This run uses the ASAP7 PDK with modified .lib files. The gates' delay, capacitance and power values were changed, so the results differ from those of the original ASAP7. The other PDK files (.lef, .gds, wire RC) are unchanged.

--- src/rtl/eight_bit_serial_subtractor_if.sv ---
// Start/busy/done handshake and operand/result bundle for the bit-serial subtractor.
interface eight_bit_serial_subtractor_if;
    logic       start;
    logic [7:0] i0;
    logic [7:0] i1;
    logic       bin;
    logic [7:0] diff;
    logic       bout;
    logic       last_borrow;
    logic       overflow;
    logic       busy;
    logic       done;

    modport master (
        output start, i0, i1, bin,
        input  diff, bout, last_borrow, overflow, busy, done
    );

    modport slave (
        input  start, i0, i1, bin,
        output diff, bout, last_borrow, overflow, busy, done
    );
endinterface

--- src/rtl/eight_bit_serial_subtractor.sv ---
// Bit-serial 8-bit subtractor: one full-subtractor cell plus a borrow flop, LSB first.
// Results publish only on the final bit, so diff never shows partial values.
module eight_bit_serial_subtractor (
    input  logic clk,
    input  logic rst,
    eight_bit_serial_subtractor_if.slave bus
);
    // state | meaning
    // IDLE  | waiting for start; last result held on outputs
    // SUB   | shifting one bit per cycle through the subtractor cell
    // DONE  | one-cycle done pulse, results valid
    typedef enum logic [1:0] {IDLE, SUB, DONE} state_t;

    state_t     state, state_nx;
    logic [7:0] a, b, part;
    logic [2:0] cnt;
    logic       br, lb_cand;
    logic [7:0] diff_q;
    logic       bout_q, lb_q, ovf_q;
    logic       d, br_nx;

    assign d     = a[0] ^ b[0] ^ br;
    assign br_nx = (~a[0] & b[0]) | (~(a[0] ^ b[0]) & br);

    always_ff @(posedge clk) begin
        if (rst) state <= IDLE;
        else     state <= state_nx;
    end

    always_comb begin
        state_nx = state;
        case (state)
            IDLE:    if (bus.start) state_nx = SUB;
            SUB:     if (cnt == 3'd7) state_nx = DONE;
            DONE:    state_nx = IDLE;
            default: state_nx = IDLE;
        endcase
    end

    always_ff @(posedge clk) begin
        if (rst) begin
            a       <= '0;
            b       <= '0;
            part    <= '0;
            cnt     <= '0;
            br      <= 1'b0;
            lb_cand <= 1'b0;
            diff_q  <= '0;
            bout_q  <= 1'b0;
            lb_q    <= 1'b0;
            ovf_q   <= 1'b0;
        end else begin
            case (state)
                IDLE: begin
                    if (bus.start) begin
                        a   <= bus.i0;
                        b   <= bus.i1;
                        br  <= bus.bin;
                        cnt <= '0;
                    end
                end
                SUB: begin
                    a    <= {1'b0, a[7:1]};
                    b    <= {1'b0, b[7:1]};
                    part <= {d, part[7:1]};
                    br   <= br_nx;
                    // borrow out of bit 6 is the borrow into the sign bit
                    if (cnt == 3'd6) lb_cand <= br_nx;
                    if (cnt == 3'd7) begin
                        diff_q <= {d, part[7:1]};
                        bout_q <= br_nx;
                        lb_q   <= lb_cand;
                        ovf_q  <= br_nx ^ lb_cand;
                    end else begin
                        cnt <= cnt + 3'd1;
                    end
                end
                default: ;
            endcase
        end
    end

    assign bus.diff        = diff_q;
    assign bus.bout        = bout_q;
    assign bus.last_borrow = lb_q;
    assign bus.overflow    = ovf_q;
    assign bus.busy        = (state == SUB);
    assign bus.done        = (state == DONE);
endmodule

--- src/flat_wrapper.sv ---
// flat-port wrapper written by rule: the top's interface ports become plain ports
module eight_bit_serial_subtractor_flat 
  (clk, rst, bus_start, bus_i0, bus_i1, bus_bin, bus_diff, bus_bout, bus_last_borrow, bus_overflow, bus_busy, bus_done);
  eight_bit_serial_subtractor_if bus_i ();
  input  logic clk;
  input  logic rst;
  input wire logic [$bits(bus_i.start)-1:0] bus_start;
  input wire logic [$bits(bus_i.i0)-1:0] bus_i0;
  input wire logic [$bits(bus_i.i1)-1:0] bus_i1;
  input wire logic [$bits(bus_i.bin)-1:0] bus_bin;
  output wire logic [$bits(bus_i.diff)-1:0] bus_diff;
  output wire logic [$bits(bus_i.bout)-1:0] bus_bout;
  output wire logic [$bits(bus_i.last_borrow)-1:0] bus_last_borrow;
  output wire logic [$bits(bus_i.overflow)-1:0] bus_overflow;
  output wire logic [$bits(bus_i.busy)-1:0] bus_busy;
  output wire logic [$bits(bus_i.done)-1:0] bus_done;
  assign bus_i.start = bus_start;
  assign bus_i.i0 = bus_i0;
  assign bus_i.i1 = bus_i1;
  assign bus_i.bin = bus_bin;
  assign bus_diff = bus_i.diff;
  assign bus_bout = bus_i.bout;
  assign bus_last_borrow = bus_i.last_borrow;
  assign bus_overflow = bus_i.overflow;
  assign bus_busy = bus_i.busy;
  assign bus_done = bus_i.done;
  eight_bit_serial_subtractor u_core (.clk(clk), .rst(rst), .bus(bus_i));
endmodule
--- config.mk ---
export PLATFORM = asap7
export DESIGN_NAME = eight_bit_serial_subtractor_flat
export DESIGN_NICKNAME = d
export VERILOG_FILES = /design/src/rtl/eight_bit_serial_subtractor_if.sv /design/src/rtl/eight_bit_serial_subtractor.sv /design/src/flat_wrapper.sv
export SDC_FILE = /design/constraint.sdc
export NUM_CORES = 1
export LEC_CHECK = 0
export BC_NLDM_LIB_FILES = /design/modified/asap7sc7p5t_AO_RVT_FF_nldm_211120.lib /design/modified/asap7sc7p5t_INVBUF_RVT_FF_nldm_220122.lib /design/modified/asap7sc7p5t_OA_RVT_FF_nldm_211120.lib /design/modified/asap7sc7p5t_SIMPLE_RVT_FF_nldm_211120.lib /design/modified/asap7sc7p5t_SEQ_RVT_FF_nldm_220123.lib
export BUFFER_PORTS_ARGS = -buffer_cell BUFx4_ASAP7_75t_R
export CAP_MARGIN = 0
export CORE_UTILIZATION = 55
export CORNER = BC
export CTS_BUF_LIST = BUFx4_ASAP7_75t_R
export DETAILED_ROUTE_END_ITERATION = 8
export GPL_TIMING_DRIVEN = 1
export HOLD_SLACK_MARGIN = 10.0
export PLACE_DENSITY = 0.79
export RECOVER_POWER = 100
export SYNTH_ARGS = -nofsm -noshare
export SYNTH_HDL_FRONTEND = slang
export SYNTH_SLANG_ARGS = --single-unit
--- constraint.sdc ---
# times in ps, capacitances in fF
create_clock -name clk -period 390 [get_ports clk]
set_input_delay 19.5 -clock clk [delete_from_list [all_inputs] [get_ports clk]]
set_output_delay 19.5 -clock clk [all_outputs]
set_load 1 [all_outputs]
--- asap7_excerpts/config.mk ---
# Excerpt of asap7/config.mk
# The design's config.mk overrides what is set with ?=.
export DONT_USE_CELLS          = *x1p*_ASAP7* *xp*_ASAP7*
export DONT_USE_CELLS          += SDF* ICG*
export IO_PLACER_H             ?= M4
export IO_PLACER_V             ?= M5
export MIN_ROUTING_LAYER       ?= M2
export MIN_CLK_ROUTING_LAYER   ?= M4
export MAX_ROUTING_LAYER       ?= M7
--- asap7_excerpts/tech.lef ---
# Excerpt of asap7/lef/asap7_tech_1x_201209.lef
LAYER M1
  TYPE ROUTING ;
  DIRECTION VERTICAL ;
  PITCH 0.036 ;
  WIDTH 0.018 ;
END M1
LAYER M2
  TYPE ROUTING ;
  DIRECTION HORIZONTAL ;
  WIDTH 0.018 ;
  PITCH 0.045 0.036 ;
END M2
LAYER M3
  TYPE ROUTING ;
  DIRECTION VERTICAL ;
  PITCH 0.036 ;
  WIDTH 0.018 ;
END M3
LAYER M4
  TYPE ROUTING ;
  DIRECTION HORIZONTAL ;
  PITCH 0.048 ;
  WIDTH 0.024 ;
END M4
LAYER M5
  TYPE ROUTING ;
  DIRECTION VERTICAL ;
  PITCH 0.048 ;
  WIDTH 0.024 ;
END M5
LAYER M6
  TYPE ROUTING ;
  DIRECTION HORIZONTAL ;
  PITCH 0.064 ;
  WIDTH 0.032 ;
END M6
LAYER M7
  TYPE ROUTING ;
  DIRECTION VERTICAL ;
  PITCH 0.064 ;
  WIDTH 0.032 ;
  TYPE ROUTING ;
  DIRECTION VERTICAL ;
END M7
# Excerpt of asap7/lef/asap7sc7p5t_28_R_1x_220121a.lef
SITE asap7sc7p5t
  CLASS CORE ;
  SIZE 0.054 BY 0.270 ;
END asap7sc7p5t
--- asap7_excerpts/setRC.tcl ---
# Excerpt of asap7/setRC.tcl
# kohm/um and fF/um, for estimates until the routed wires are extracted.
set_layer_rc -layer M2 -resistance 4.62311E-02 -capacitance 1.84542E-01
set_layer_rc -layer M3 -resistance 3.63251E-02 -capacitance 1.53955E-01
set_layer_rc -layer M4 -resistance 2.03083E-02 -capacitance 1.89434E-01
set_layer_rc -layer M5 -resistance 1.93005E-02 -capacitance 1.71593E-01
set_layer_rc -layer M6 -resistance 1.18619E-02 -capacitance 1.76146E-01
set_layer_rc -layer M7 -resistance 1.25311E-02 -capacitance 1.47030E-01
set_wire_rc -signal -resistance 3.23151E-02 -capacitance 1.73323E-01
set_wire_rc -clock -resistance 5.13971E-02 -capacitance 1.44549E-01
--- asap7_excerpts/modified/cells.lib ---
/* Modified .lib (not the original ASAP7 values) */
/* Excerpt of the modified library that the flow read. It holds, for a selection of cell families,
   the type with the most total area after synthesis. It also covers part of the worst setup path
   after synthesis. Delay tables are given for some arcs of that path, cut to the rows and columns
   near its slews and loads. Of an arc's conditions, only those that set its delay on the path are
   kept. Further tables are examples, with their first few index points only. All files have the
   units and conditions of the first. Everything else is left out. */
/* /design/modified/asap7sc7p5t_AO_RVT_FF_nldm_211120.lib (modified) */
library (asap7sc7p5t_AO_RVT_FF_nldm_211120) {
  delay_model : table_lookup;
  capacitive_load_unit (1,ff);
  leakage_power_unit : "1pW";
  time_unit : "1ps";
  voltage_unit : "1V";
  nom_voltage : 0.77;
  lu_table_template (delay_template_7x7_x1) {
    variable_1 : input_net_transition;
    variable_2 : total_output_net_capacitance;
  }
  power_lut_template (power_template_7x7_x1) {
    variable_1 : input_transition_time;
    variable_2 : total_output_net_capacitance;
  }
  cell (AOI221x1_ASAP7_75t_R) {
    area : 0.20412;
    leakage_power () {
      value : 173.201;
    }
    pin (Y) {
      direction : output;
      function : "(!A1 * !B1 * !C) + (!A1 * !B2 * !C) + (!A2 * !B1 * !C) + (!A2 * !B2 * !C)";
      timing () {
        related_pin : "A1";
        timing_sense : negative_unate;
        timing_type : combinational;
        cell_rise (delay_template_7x7_x1) {
          index_1 ("5, 10, 20");
          index_2 ("0.72, 1.44");
          values ( \
            "10.4695, 13.32", \
            "11.5116, 14.3981", \
            "13.1105, 16.2072" \
          );
        }
      }
      internal_power () {
        related_pin : "C";
        when : "(!A1 * !A2 * !B1 * !B2)";
        rise_power (power_template_7x7_x1) {
          index_1 ("5, 10, 20");
          index_2 ("0.72, 1.44");
          values ( \
            "0.269243, 0.272524", \
            "0.262665, 0.266058", \
            "0.261853, 0.264356" \
          );
        }
      }
    }
    pin (A1) {
      direction : input;
      capacitance : 1.01469;
    }
    pin (A2) {
      direction : input;
      capacitance : 0.966897;
    }
    pin (B1) {
      direction : input;
      capacitance : 1.01718;
    }
    pin (B2) {
      direction : input;
      capacitance : 0.974686;
    }
    pin (C) {
      direction : input;
      capacitance : 0.991475;
    }
  }
}
/* /design/modified/asap7sc7p5t_INVBUF_RVT_FF_nldm_220122.lib (modified) */
library (asap7sc7p5t_INVBUF_RVT_FF_nldm_211120) {
  lu_table_template (delay_template_7x7_x1) {
    variable_1 : input_net_transition;
    variable_2 : total_output_net_capacitance;
  }
  cell (BUFx2_ASAP7_75t_R) {
    area : 0.0729;
    leakage_power () {
      value : 122.64;
    }
    pin (Y) {
      direction : output;
      function : "A";
      timing () {
        related_pin : "A";
        timing_sense : positive_unate;
        timing_type : combinational;
        cell_rise (delay_template_7x7_x1) {
          index_1 ("5, 10");
          index_2 ("1.44, 2.88");
          values ( \
            "8.59811, 10.1477", \
            "9.63125, 11.1769" \
          );
        }
      }
    }
    pin (A) {
      direction : input;
      capacitance : 0.571272;
    }
  }
  cell (INVx1_ASAP7_75t_R) {
    area : 0.04374;
    leakage_power () {
      value : 56.426;
    }
    pin (Y) {
      direction : output;
      function : "!A";
      timing () {
        related_pin : "A";
        timing_sense : negative_unate;
        timing_type : combinational;
        cell_fall (delay_template_7x7_x1) {
          index_1 ("10, 20");
          index_2 ("0.72, 1.44, 2.88, 5.76");
          values ( \
            "5.08297, 6.82557, 9.77794, 15.4582", \
            "6.3996, 8.73777, 12.3487, 18.2743" \
          );
        }
      }
    }
    pin (A) {
      direction : input;
      capacitance : 0.629019;
    }
  }
}
/* /design/modified/asap7sc7p5t_OA_RVT_FF_nldm_211120.lib (modified) */
library (asap7sc7p5t_OA_RVT_FF_nldm_211120) {
  lu_table_template (delay_template_7x7_x1) {
    variable_1 : input_net_transition;
    variable_2 : total_output_net_capacitance;
  }
  power_lut_template (power_template_7x7_x1) {
    variable_1 : input_transition_time;
    variable_2 : total_output_net_capacitance;
  }
  cell (OA211x2_ASAP7_75t_R) {
    area : 0.11664;
    leakage_power () {
      value : 174.693;
    }
    pin (Y) {
      direction : output;
      function : "(A1 * B * C) + (A2 * B * C)";
      timing () {
        related_pin : "B";
        timing_sense : positive_unate;
        timing_type : combinational;
        when : "(A1 * !A2 * C)";
        cell_rise (delay_template_7x7_x1) {
          index_1 ("5, 10, 20");
          index_2 ("1.44, 2.88, 5.76");
          values ( \
            "20.9846, 24.002, 29.0175", \
            "22.0549, 25.0714, 30.0891", \
            "24.2968, 27.3138, 32.3273" \
          );
        }
      }
      internal_power () {
        related_pin : "C";
        when : "(!A1 * A2 * B)";
        rise_power (power_template_7x7_x1) {
          index_1 ("5, 10, 20");
          index_2 ("1.44, 2.88, 5.76");
          values ( \
            "0.203172, 0.208483, 0.216658", \
            "0.201288, 0.206419, 0.214665", \
            "0.198949, 0.203284, 0.205813" \
          );
        }
      }
    }
    pin (A1) {
      direction : input;
      capacitance : 0.427521;
    }
    pin (A2) {
      direction : input;
      capacitance : 0.450631;
    }
    pin (B) {
      direction : input;
      capacitance : 0.345243;
    }
    pin (C) {
      direction : input;
      capacitance : 0.353336;
    }
  }
}
/* /design/modified/asap7sc7p5t_SIMPLE_RVT_FF_nldm_211120.lib (modified) */
library (asap7sc7p5t_SIMPLE_RVT_FF_nldm_250407) {
  lu_table_template (delay_template_7x7) {
    variable_1 : input_net_transition;
    variable_2 : total_output_net_capacitance;
  }
  cell (AND2x2_ASAP7_75t_R) {
    area : 0.08748;
    cell_leakage_power : 131.601;
    leakage_power () {
      value : 131.601;
    }
    pin (Y) {
      direction : output;
      function : "(A * B)";
      timing () {
        related_pin : "A";
        timing_sense : positive_unate;
        timing_type : combinational;
        cell_rise (delay_template_7x7) {
          index_1 ("5, 10");
          index_2 ("1.44, 2.88");
          values ( \
            "13.0472, 15.2813", \
            "13.9181, 16.15" \
          );
        }
      }
    }
    pin (A) {
      direction : input;
      capacitance : 0.582493;
    }
    pin (B) {
      direction : input;
      capacitance : 0.594321;
    }
  }
  cell (FAx1_ASAP7_75t_R) {
    area : 0.20412;
    cell_leakage_power : 366.484;
    leakage_power () {
      value : 366.484;
    }
    pin (CON) {
      direction : output;
      function : "(!A * !B) + (!A * !CI) + (!B * !CI)";
      timing () {
        related_pin : "A";
        timing_sense : negative_unate;
        timing_type : combinational;
        cell_rise (delay_template_7x7) {
          index_1 ("5, 10, 20");
          index_2 ("0.72, 1.44, 2.88");
          values ( \
            "10.675, 13.5478, 19.2301", \
            "11.7043, 14.5867, 20.2858", \
            "13.5871, 16.4694, 22.1829" \
          );
        }
      }
    }
    pin (SN) {
      direction : output;
      function : "(A * B * !CI) + (A * !B * CI) + (!A * B * CI) + (!A * !B * !CI)";
    }
    pin (A) {
      direction : input;
      capacitance : 2.4315;
    }
    pin (B) {
      direction : input;
      capacitance : 2.66796;
    }
    pin (CI) {
      direction : input;
      capacitance : 1.96504;
    }
  }
  cell (NAND2x1_ASAP7_75t_R) {
    area : 0.08748;
    cell_leakage_power : 104.423;
    leakage_power () {
      value : 104.423;
    }
    pin (Y) {
      direction : output;
      function : "(!A) + (!B)";
      timing () {
        related_pin : "B";
        timing_sense : negative_unate;
        timing_type : combinational;
        cell_rise (delay_template_7x7) {
          index_1 ("5, 10");
          index_2 ("0.72, 1.44");
          values ( \
            "6.72798, 8.97706", \
            "8.42818, 10.7097" \
          );
        }
      }
    }
    pin (A) {
      direction : input;
      capacitance : 0.992662;
    }
    pin (B) {
      direction : input;
      capacitance : 0.994106;
    }
  }
  cell (NOR2x1_ASAP7_75t_R) {
    area : 0.08748;
    cell_leakage_power : 133.949;
    leakage_power () {
      value : 133.949;
    }
    pin (Y) {
      direction : output;
      function : "(!A * !B)";
      timing () {
        related_pin : "A";
        timing_sense : negative_unate;
        timing_type : combinational;
        cell_rise (delay_template_7x7) {
          index_1 ("5, 10, 20");
          index_2 ("0.72, 1.44, 2.88");
          values ( \
            "5.56019, 7.10824, 10.136", \
            "6.55892, 8.15638, 11.1993", \
            "7.8456, 9.75021, 13.1314" \
          );
        }
      }
    }
    pin (A) {
      direction : input;
      capacitance : 1.25286;
    }
    pin (B) {
      direction : input;
      capacitance : 1.26982;
    }
  }
  cell (OR5x1_ASAP7_75t_R) {
    area : 0.11664;
    cell_leakage_power : 84.0975;
    leakage_power () {
      value : 84.0975;
    }
    pin (Y) {
      direction : output;
      function : "(A) + (B) + (C) + (D) + (E)";
      timing () {
        related_pin : "A";
        timing_sense : positive_unate;
        timing_type : combinational;
        cell_fall (delay_template_7x7) {
          index_1 ("10, 20");
          index_2 ("0.72, 1.44");
          values ( \
            "25.562, 28.712", \
            "28.0466, 31.1959" \
          );
        }
      }
    }
    pin (A) {
      direction : input;
      capacitance : 0.499259;
    }
    pin (B) {
      direction : input;
      capacitance : 0.459781;
    }
    pin (C) {
      direction : input;
      capacitance : 0.458017;
    }
    pin (D) {
      direction : input;
      capacitance : 0.458374;
    }
    pin (E) {
      direction : input;
      capacitance : 0.494251;
    }
  }
  cell (XOR2x2_ASAP7_75t_R) {
    area : 0.16038;
    cell_leakage_power : 268.124;
    leakage_power () {
      value : 268.124;
    }
    pin (Y) {
      direction : output;
      function : "(A * !B) + (!A * B)";
      timing () {
        related_pin : "A";
        timing_sense : non_unate;
        timing_type : combinational;
        cell_rise (delay_template_7x7) {
          index_1 ("5, 10, 20");
          index_2 ("1.44, 2.88, 5.76");
          values ( \
            "18.7767, 20.8782, 24.4554", \
            "19.9694, 22.0742, 25.6508", \
            "22.0438, 24.1503, 27.7291" \
          );
        }
      }
    }
    pin (A) {
      direction : input;
      capacitance : 1.06553;
    }
    pin (B) {
      direction : input;
      capacitance : 1.15746;
    }
  }
}
/* /design/modified/asap7sc7p5t_SEQ_RVT_FF_nldm_220123.lib (modified) */
library (asap7sc7p5t_SEQ_RVT_FF_nldm_220123) {
  lu_table_template (delay_template_7x7) {
    variable_1 : input_net_transition;
    variable_2 : total_output_net_capacitance;
  }
  power_lut_template (passive_power_template_7x1) {
    variable_1 : input_transition_time;
  }
  cell (DFFHQNx1_ASAP7_75t_R) {
    area : 0.2916;
    leakage_power () {
      value : 432.503;
    }
    pin (QN) {
      direction : output;
      function : "IQN";
      timing () {
        related_pin : "CLK";
        timing_sense : non_unate;
        timing_type : rising_edge;
        cell_rise (delay_template_7x7) {
          index_1 ("5, 10");
          index_2 ("2.88, 5.76");
          values ( \
            "27.6464, 33.5722", \
            "28.6469, 34.586" \
          );
        }
      }
    }
    pin (CLK) {
      direction : input;
      capacitance : 0.428048;
      internal_power () {
        when : "(!D * !QN)";
        fall_power (passive_power_template_7x1) {
          index_1 ("5, 10");
          values ( \
            "0.423364, 0.419947" \
          );
        }
      }
    }
    pin (D) {
      direction : input;
      capacitance : 0.509507;
    }
    ff (IQN,IQNN) {
      clocked_on : "CLK";
      next_state : "!D";
    }
  }
}
The following results are with the modified .lib, not the original.
-- Yosys cells after proc, flatten, opt, wreduce, memory -nomap -nowiden
Index checks and enable logic that the tools add are counted.
- bits in registers: 42
- input bits: 20
- word-level logic and storage cells: 46
- add/subtract/negate cells: 1
- eq/ne operators: 7
- muxes and demuxes: 12
- bitwise logic cells: 8
- reduce and logical (&&, ||, !) cells: 7
- operators by type and width (operator ; number):
    $pmux W8 S2 ; 2
    $mux W8 ; 2
    $reduce_and A2 Y1 ; 4
    $eq A3 B3 Y1 const B ; 2
    $mux W3 ; 2
    $pmux W3 S2 ; 1
    $mux W2 ; 2
    $ne A2 B2 Y1 const B ; 2
    $pmux W2 S2 ; 1
    $add A3 B1 Y3 const B ; 1
    $reduce_and A3 Y1 ; 1
    $xor A1 B1 Y1 ; 3
    $and A1 B1 Y1 ; 2
    $eq A2 B1 Y1 const B ; 1
    $eq A2 B2 Y1 const B ; 1
    $logic_not A2 Y1 ; 1
    $ne A2 B1 Y1 const B ; 1
    $not A1 Y1 ; 2
    $pmux W1 S2 ; 1
    $reduce_bool A2 Y1 ; 1
    $mux W1 ; 1
    $or A1 B1 Y1 ; 1

-- Logic depth before layout (Yosys ltp)
- depth after elaboration: 5
- depth in mapped cells: 7

-- Worst setup path after synthesis
Ideal clock, no wire load.
- path type: register -> register
- start point: register u_core.state[1]
- end point: register u_core.diff_q[3] (netlist: u_core.bus.diff[3])
- library setup time: 9.6 ps
- arrival time: 120.9 ps
- slack: 259.5 ps
- stages on the path, launching flop included: 8
- period minus slack after synthesis: 130.5 ps
- cell sequence: DFFHQNx1 > INVx1 > OR5x1 > BUFx3 > BUFx4f > NAND2x1 > OA211x2 > BUFx2
- word-level cells in the longest chain between the ends: 2
- ends and longest elaborated chain (item ; line ; text):
    start: declaration ; eight_bit_serial_subtractor.sv:14 ; state_t state, state_nx;
    start signal: assignment ; eight_bit_serial_subtractor.sv:27 ; else state <= state_nx;
    $eq A2 B1 Y1 ; eight_bit_serial_subtractor.sv:53 ; case (state)
    $reduce_and A2 Y1 (no line) ; n/a ;
    end signal: assignment ; eight_bit_serial_subtractor.sv:70 ; diff_q <= {d, part[7:1]};
    end: declaration ; eight_bit_serial_subtractor.sv:18 ; logic [7:0] diff_q;
Every way passes these cells.
A chain may end at the register's enable or synchronous reset.

-- Worst setup path in the final report
- start point: register u_core.state[0]
- end point: output bus_busy
- word-level cells in the longest chain between the ends: 1
- ends and longest elaborated chain (item ; line ; text):
    $eq A2 B1 Y1 ; eight_bit_serial_subtractor.sv:87 ; assign bus.busy = (state == SUB);
    end: declaration ; flat_wrapper.sv:15 ; output wire logic [$bits(bus_i.busy)-1:0] bus_busy;
Every way passes these cells.

-- Use of the excerpt's cells after synthesis
- instances and area (cell type ; number ; total area (µm²)):
    DFFHQNx1 ; 41 ; 11.956
    AOI221x1 ; 14 ; 2.858
    OA211x2 ; 21 ; 2.449
    NAND2x1 ; 26 ; 2.274
    BUFx2 ; 28 ; 2.041
    INVx1 ; 29 ; 1.268
    AND2x2 ; 4 ; 0.350
    OR5x1 ; 2 ; 0.233
    FAx1 ; 1 ; 0.204
    XOR2x2 ; 1 ; 0.160
    NOR2x1 ; 1 ; 0.087
    other types (14) ; 47 ; 4.680
    all cells ; 215 ; 28.562

-- Slew, load and delay along the worst setup path after synthesis
Ideal clock, no wire load.
- path type: register -> register
- clock arrival at the launching flip-flop: 0.0 ps
- arcs (cell type ; pins ; transitions ; input slew (ps) ; fanout ; load (fF) ; cell delay (ps)):
    DFFHQNx1 ; CLK -> QN ; rise -> rise ; 0.0 ; 3 ; 3.25 ; 27.4
    INVx1 ; A -> Y ; rise -> fall ; 18.2 ; 3 ; 1.64 ; 8.9
    OR5x1 ; A -> Y ; fall -> fall ; 10.8 ; 1 ; 0.69 ; 25.6
    BUFx3 ; A -> Y ; fall -> fall ; 11.1 ; 5 ; 4.63 ; 11.7
    BUFx4f ; A -> Y ; fall -> fall ; 7.4 ; 10 ; 8.85 ; 12.0
    NAND2x1 ; B -> Y ; fall -> rise ; 9.6 ; 1 ; 0.35 ; 7.1
    OA211x2 ; B -> Y ; rise -> rise ; 9.4 ; 1 ; 0.57 ; 20.1
    BUFx2 ; A -> Y ; rise -> rise ; 8.0 ; 1 ; 0.51 ; 8.2
- arrival time: 120.9 ps
- required time: 380.4 ps
- slack: 259.5 ps

The following results are with the modified .lib, not the original.
==> reports/results.txt <==
number of buffers created by CTS - 5
Worst VDD drop - 1.688 mV
postcts setup bufs - 0
Placement Cell Area - 30.66 um2
worst slack, placed - 203.8 ps
r2r worst-path depth - 5
Routed Antenna Nets - 0
Die Wd - 9.206 um
HPWL after DPL - 270.4 um
post-synthesis xor/xnor area fraction - 0.005615
Finished Cell Area - 31.36 um2
Max Transition Viols Final - 0
CP required - 371 ps
number of antenna diodes - 0
Setup crit end - bus_busy
largest family of logic cells by synthesized area - compound AO/OA/AOI/OAI gates
post-DR wirelength/cell - 1.440 um
Global Route Usage Sum - 0.06140
crit-path max FO - 37
CTS H-tree lvls - 2
#FFs+latches synth - 41
synthesized-area fraction occupied by adder cells - 0.007147
via count - 1,702
io pins - 33
RR Endpoint - u_core.cnt[1]
leading area contributor after synthesis - DFFHQNx1
Final Hold Vio Count - 0
drt total wl - 393 um
Reg2Reg Setup Slack - 161 ps
Core ar. - 50.04 um2
number of global-route vias before repair - 1,639
CTS tree - done
post-synthesis compound-gate area fraction - 0.2971
Worst R2R Start - u_core.state[0]
status - complete, no violations
Yosys warnings - 1
CP endpoint kind - output pin
asr flop ratio synth - 0
CP Cell Sequence - INVx1 > NAND2x1 > INVx3 > BUFx4
clock tree buffer depth - 2
Row Count - 26
clk slew on worst S/H paths - 11 ps
distinct cell type count after synthesis - 25
Vias/cell - 6.234
sequential fraction of the synthesis area - 0.4186
worst rel slew slack - 0.3281
Power Dens Cells - 6974 nW/um2
Worst Setup SP - u_core.state[0]
post-detailed-route DRC marker count - 0
Worst-Margin Slew - 215.0 ps
# resized after CTS - 0
Final setup viols - 0
share of cells above drive strength 1 - 0.3846
syn avg cell area - 0.1328 um2
Die Y - 9.206 um
syn_nets - 236
critical path launch point type - flip-flop
Clk Latency, worst-skew pair - 27 ps
Crit-path slowest cell - NAND2x1
Main synth FF type - DFFHQNx1
largest net degree at the start of global routing - 38
unrepaired setup endpoints after global routing - false
Max Fclk - 4087 MHz
WP buf/inv - 3
hold crit path type - primary input to flip-flop
CTS Hold Buffers Added - 0
post-route setup slack - 145.3 ps
global-route wire length before repair - 686 um
fin crit period - 244.7 ps
Port Buffers - 32
Crit Path Class - flip-flop to output pin
Clock Root Buffer - BUFx4
maxcap violations - 0
final core occ - 0.6267
crit path DAT - 225 ps
Area contributors post-synth - DFFHQNx1 (42%), AOI221x1 (10%), OA211x2 (8.6%)
DRT iter0 DRCs - 62
Synth Cell Area - 28.56 um2
crit-path leading delay family - simple AND/OR/NAND/NOR gates
gpl congestion - 0.4891
DRT Pass-1 Iters - 3
count leader, synth - DFFHQNx1
nets - 241
Total Die Area - 84.75 um2
post-synth top area share - 0.4186
Initial Util - 0.5708
final worst-path cycle share - 0.6274
Layout Skew - 1.573 ps
Area Growth Syn to Fin - 9.802%
WP depth - 4
Simple-Gate Fraction of Synth Area - 0.1276
grt ovf - 0
Pleak - 37.28 nW
Post-synth top cells - DFFHQNx1 (41), INVx1 (29), BUFx2 (28), NAND2x1 (26), OA211x2 (21)
CTS Sinks - 41
hold_ws - 15.44 ps
Final TNS setup - 0 ps
post-synthesis cell count - 215
slowest stage delay, CP - 103 ps
worst min path at each step:
stage          slack, ps  depth (start not counted)            end        start
2_1_floorplan         29                          1    u_core.a[1]  u_core.a[1]
3_3_place_gp          30                          1    u_core.b[3]  u_core.b[3]
3_5_place_dp          30                          1    u_core.b[1]  u_core.b[1]
4_1_cts               10                          2  u_core.cnt[2]          rst
5_1_grt               15                          3    u_core.a[6]    bus_i0[6]
6_report              15                          3    u_core.a[6]    bus_i0[6]
kinds of logic after synthesis:
logic type,Yosys count
fa+ha+maj,1
flops,41
compound gates,66
xor+xnor,1
simple gates,40
buf+inv,66
per-stage QoR:
step,power [mW],instances
5_1_grt,0.2271,273
2_1_floorplan,0.1429,215
6_report,0.2187,273
3_3_place_gp,0.1492,264
3_5_place_dp,0.1493,264
4_1_cts,0.2192,272
area by class of cell:
| type | count | area (um2) |
|---|---|---|
| Sequential cell | 41 | 11.96 |
| Clock inverter | 2 | 0.1166 |
| Inverter | 31 | 1.385 |
| Fill cell | 282 | 18.68 |
| Timing Repair Buffer | 33 | 3.339 |
| Multi-Input combinational cell | 108 | 12.44 |
| Clock buffer | 6 | 0.6124 |
| Tap cell | 52 | 1.516 |
layer usage:
layer / wire length [um] / GRT usage / part of all wire
M2: 175 / 0.1367 / 0.45
M4: 28 / 0.02901 / 0.071
M6: 0 / 0 / 0
M3: 175 / 0.1116 / 0.45
M7: 0 / 0 / 0
M5: 14 / 0.02434 / 0.036
flip-flops by register name, summed over array words and instances (netlist names):
signal,count
u_core.a,8
u_core.b,8
u_core.br,1
u_core.bus.bout,1
u_core.bus.diff,8
u_core.bus.last_borrow,1
u_core.bus.overflow,1
u_core.cnt,3
u_core.lb_cand,1
u_core.part,7
u_core.state,2
worst reg2reg max path: stages, from the launching register on:
cell and delay [ps]:
DFFHQNx1 31, INVx1 22, NAND2x1 103, INVx3 24
AO21x1 21, OA211x2 26
report_power, final:
| group | switching, mW | internal [mW] | total (mW) |
|---|---|---|---|
| logic | 0.0225 | 0.0210 | 0.0435 |
| registers | 0.00517 | 0.0983 | 0.103 |
| clock network | 0.0447 | 0.0271 | 0.0717 |
layout by cell type, fill, tap and decap left out, drive strengths merged:
cell / count
FA: 1
XOR2: 1
OR4: 1
AND3: 2
OR5: 2
NOR2: 1
AND4: 1
OA211: 21
AO22: 2
DFFHQN: 41
AO21: 9
AOI221: 14
AOI211: 1
OA21: 18
INV: 33
BUF: 39
OR3: 2
NAND2: 27
OAI21: 1
AND2: 4
Power figures use the tool's default switching activity.
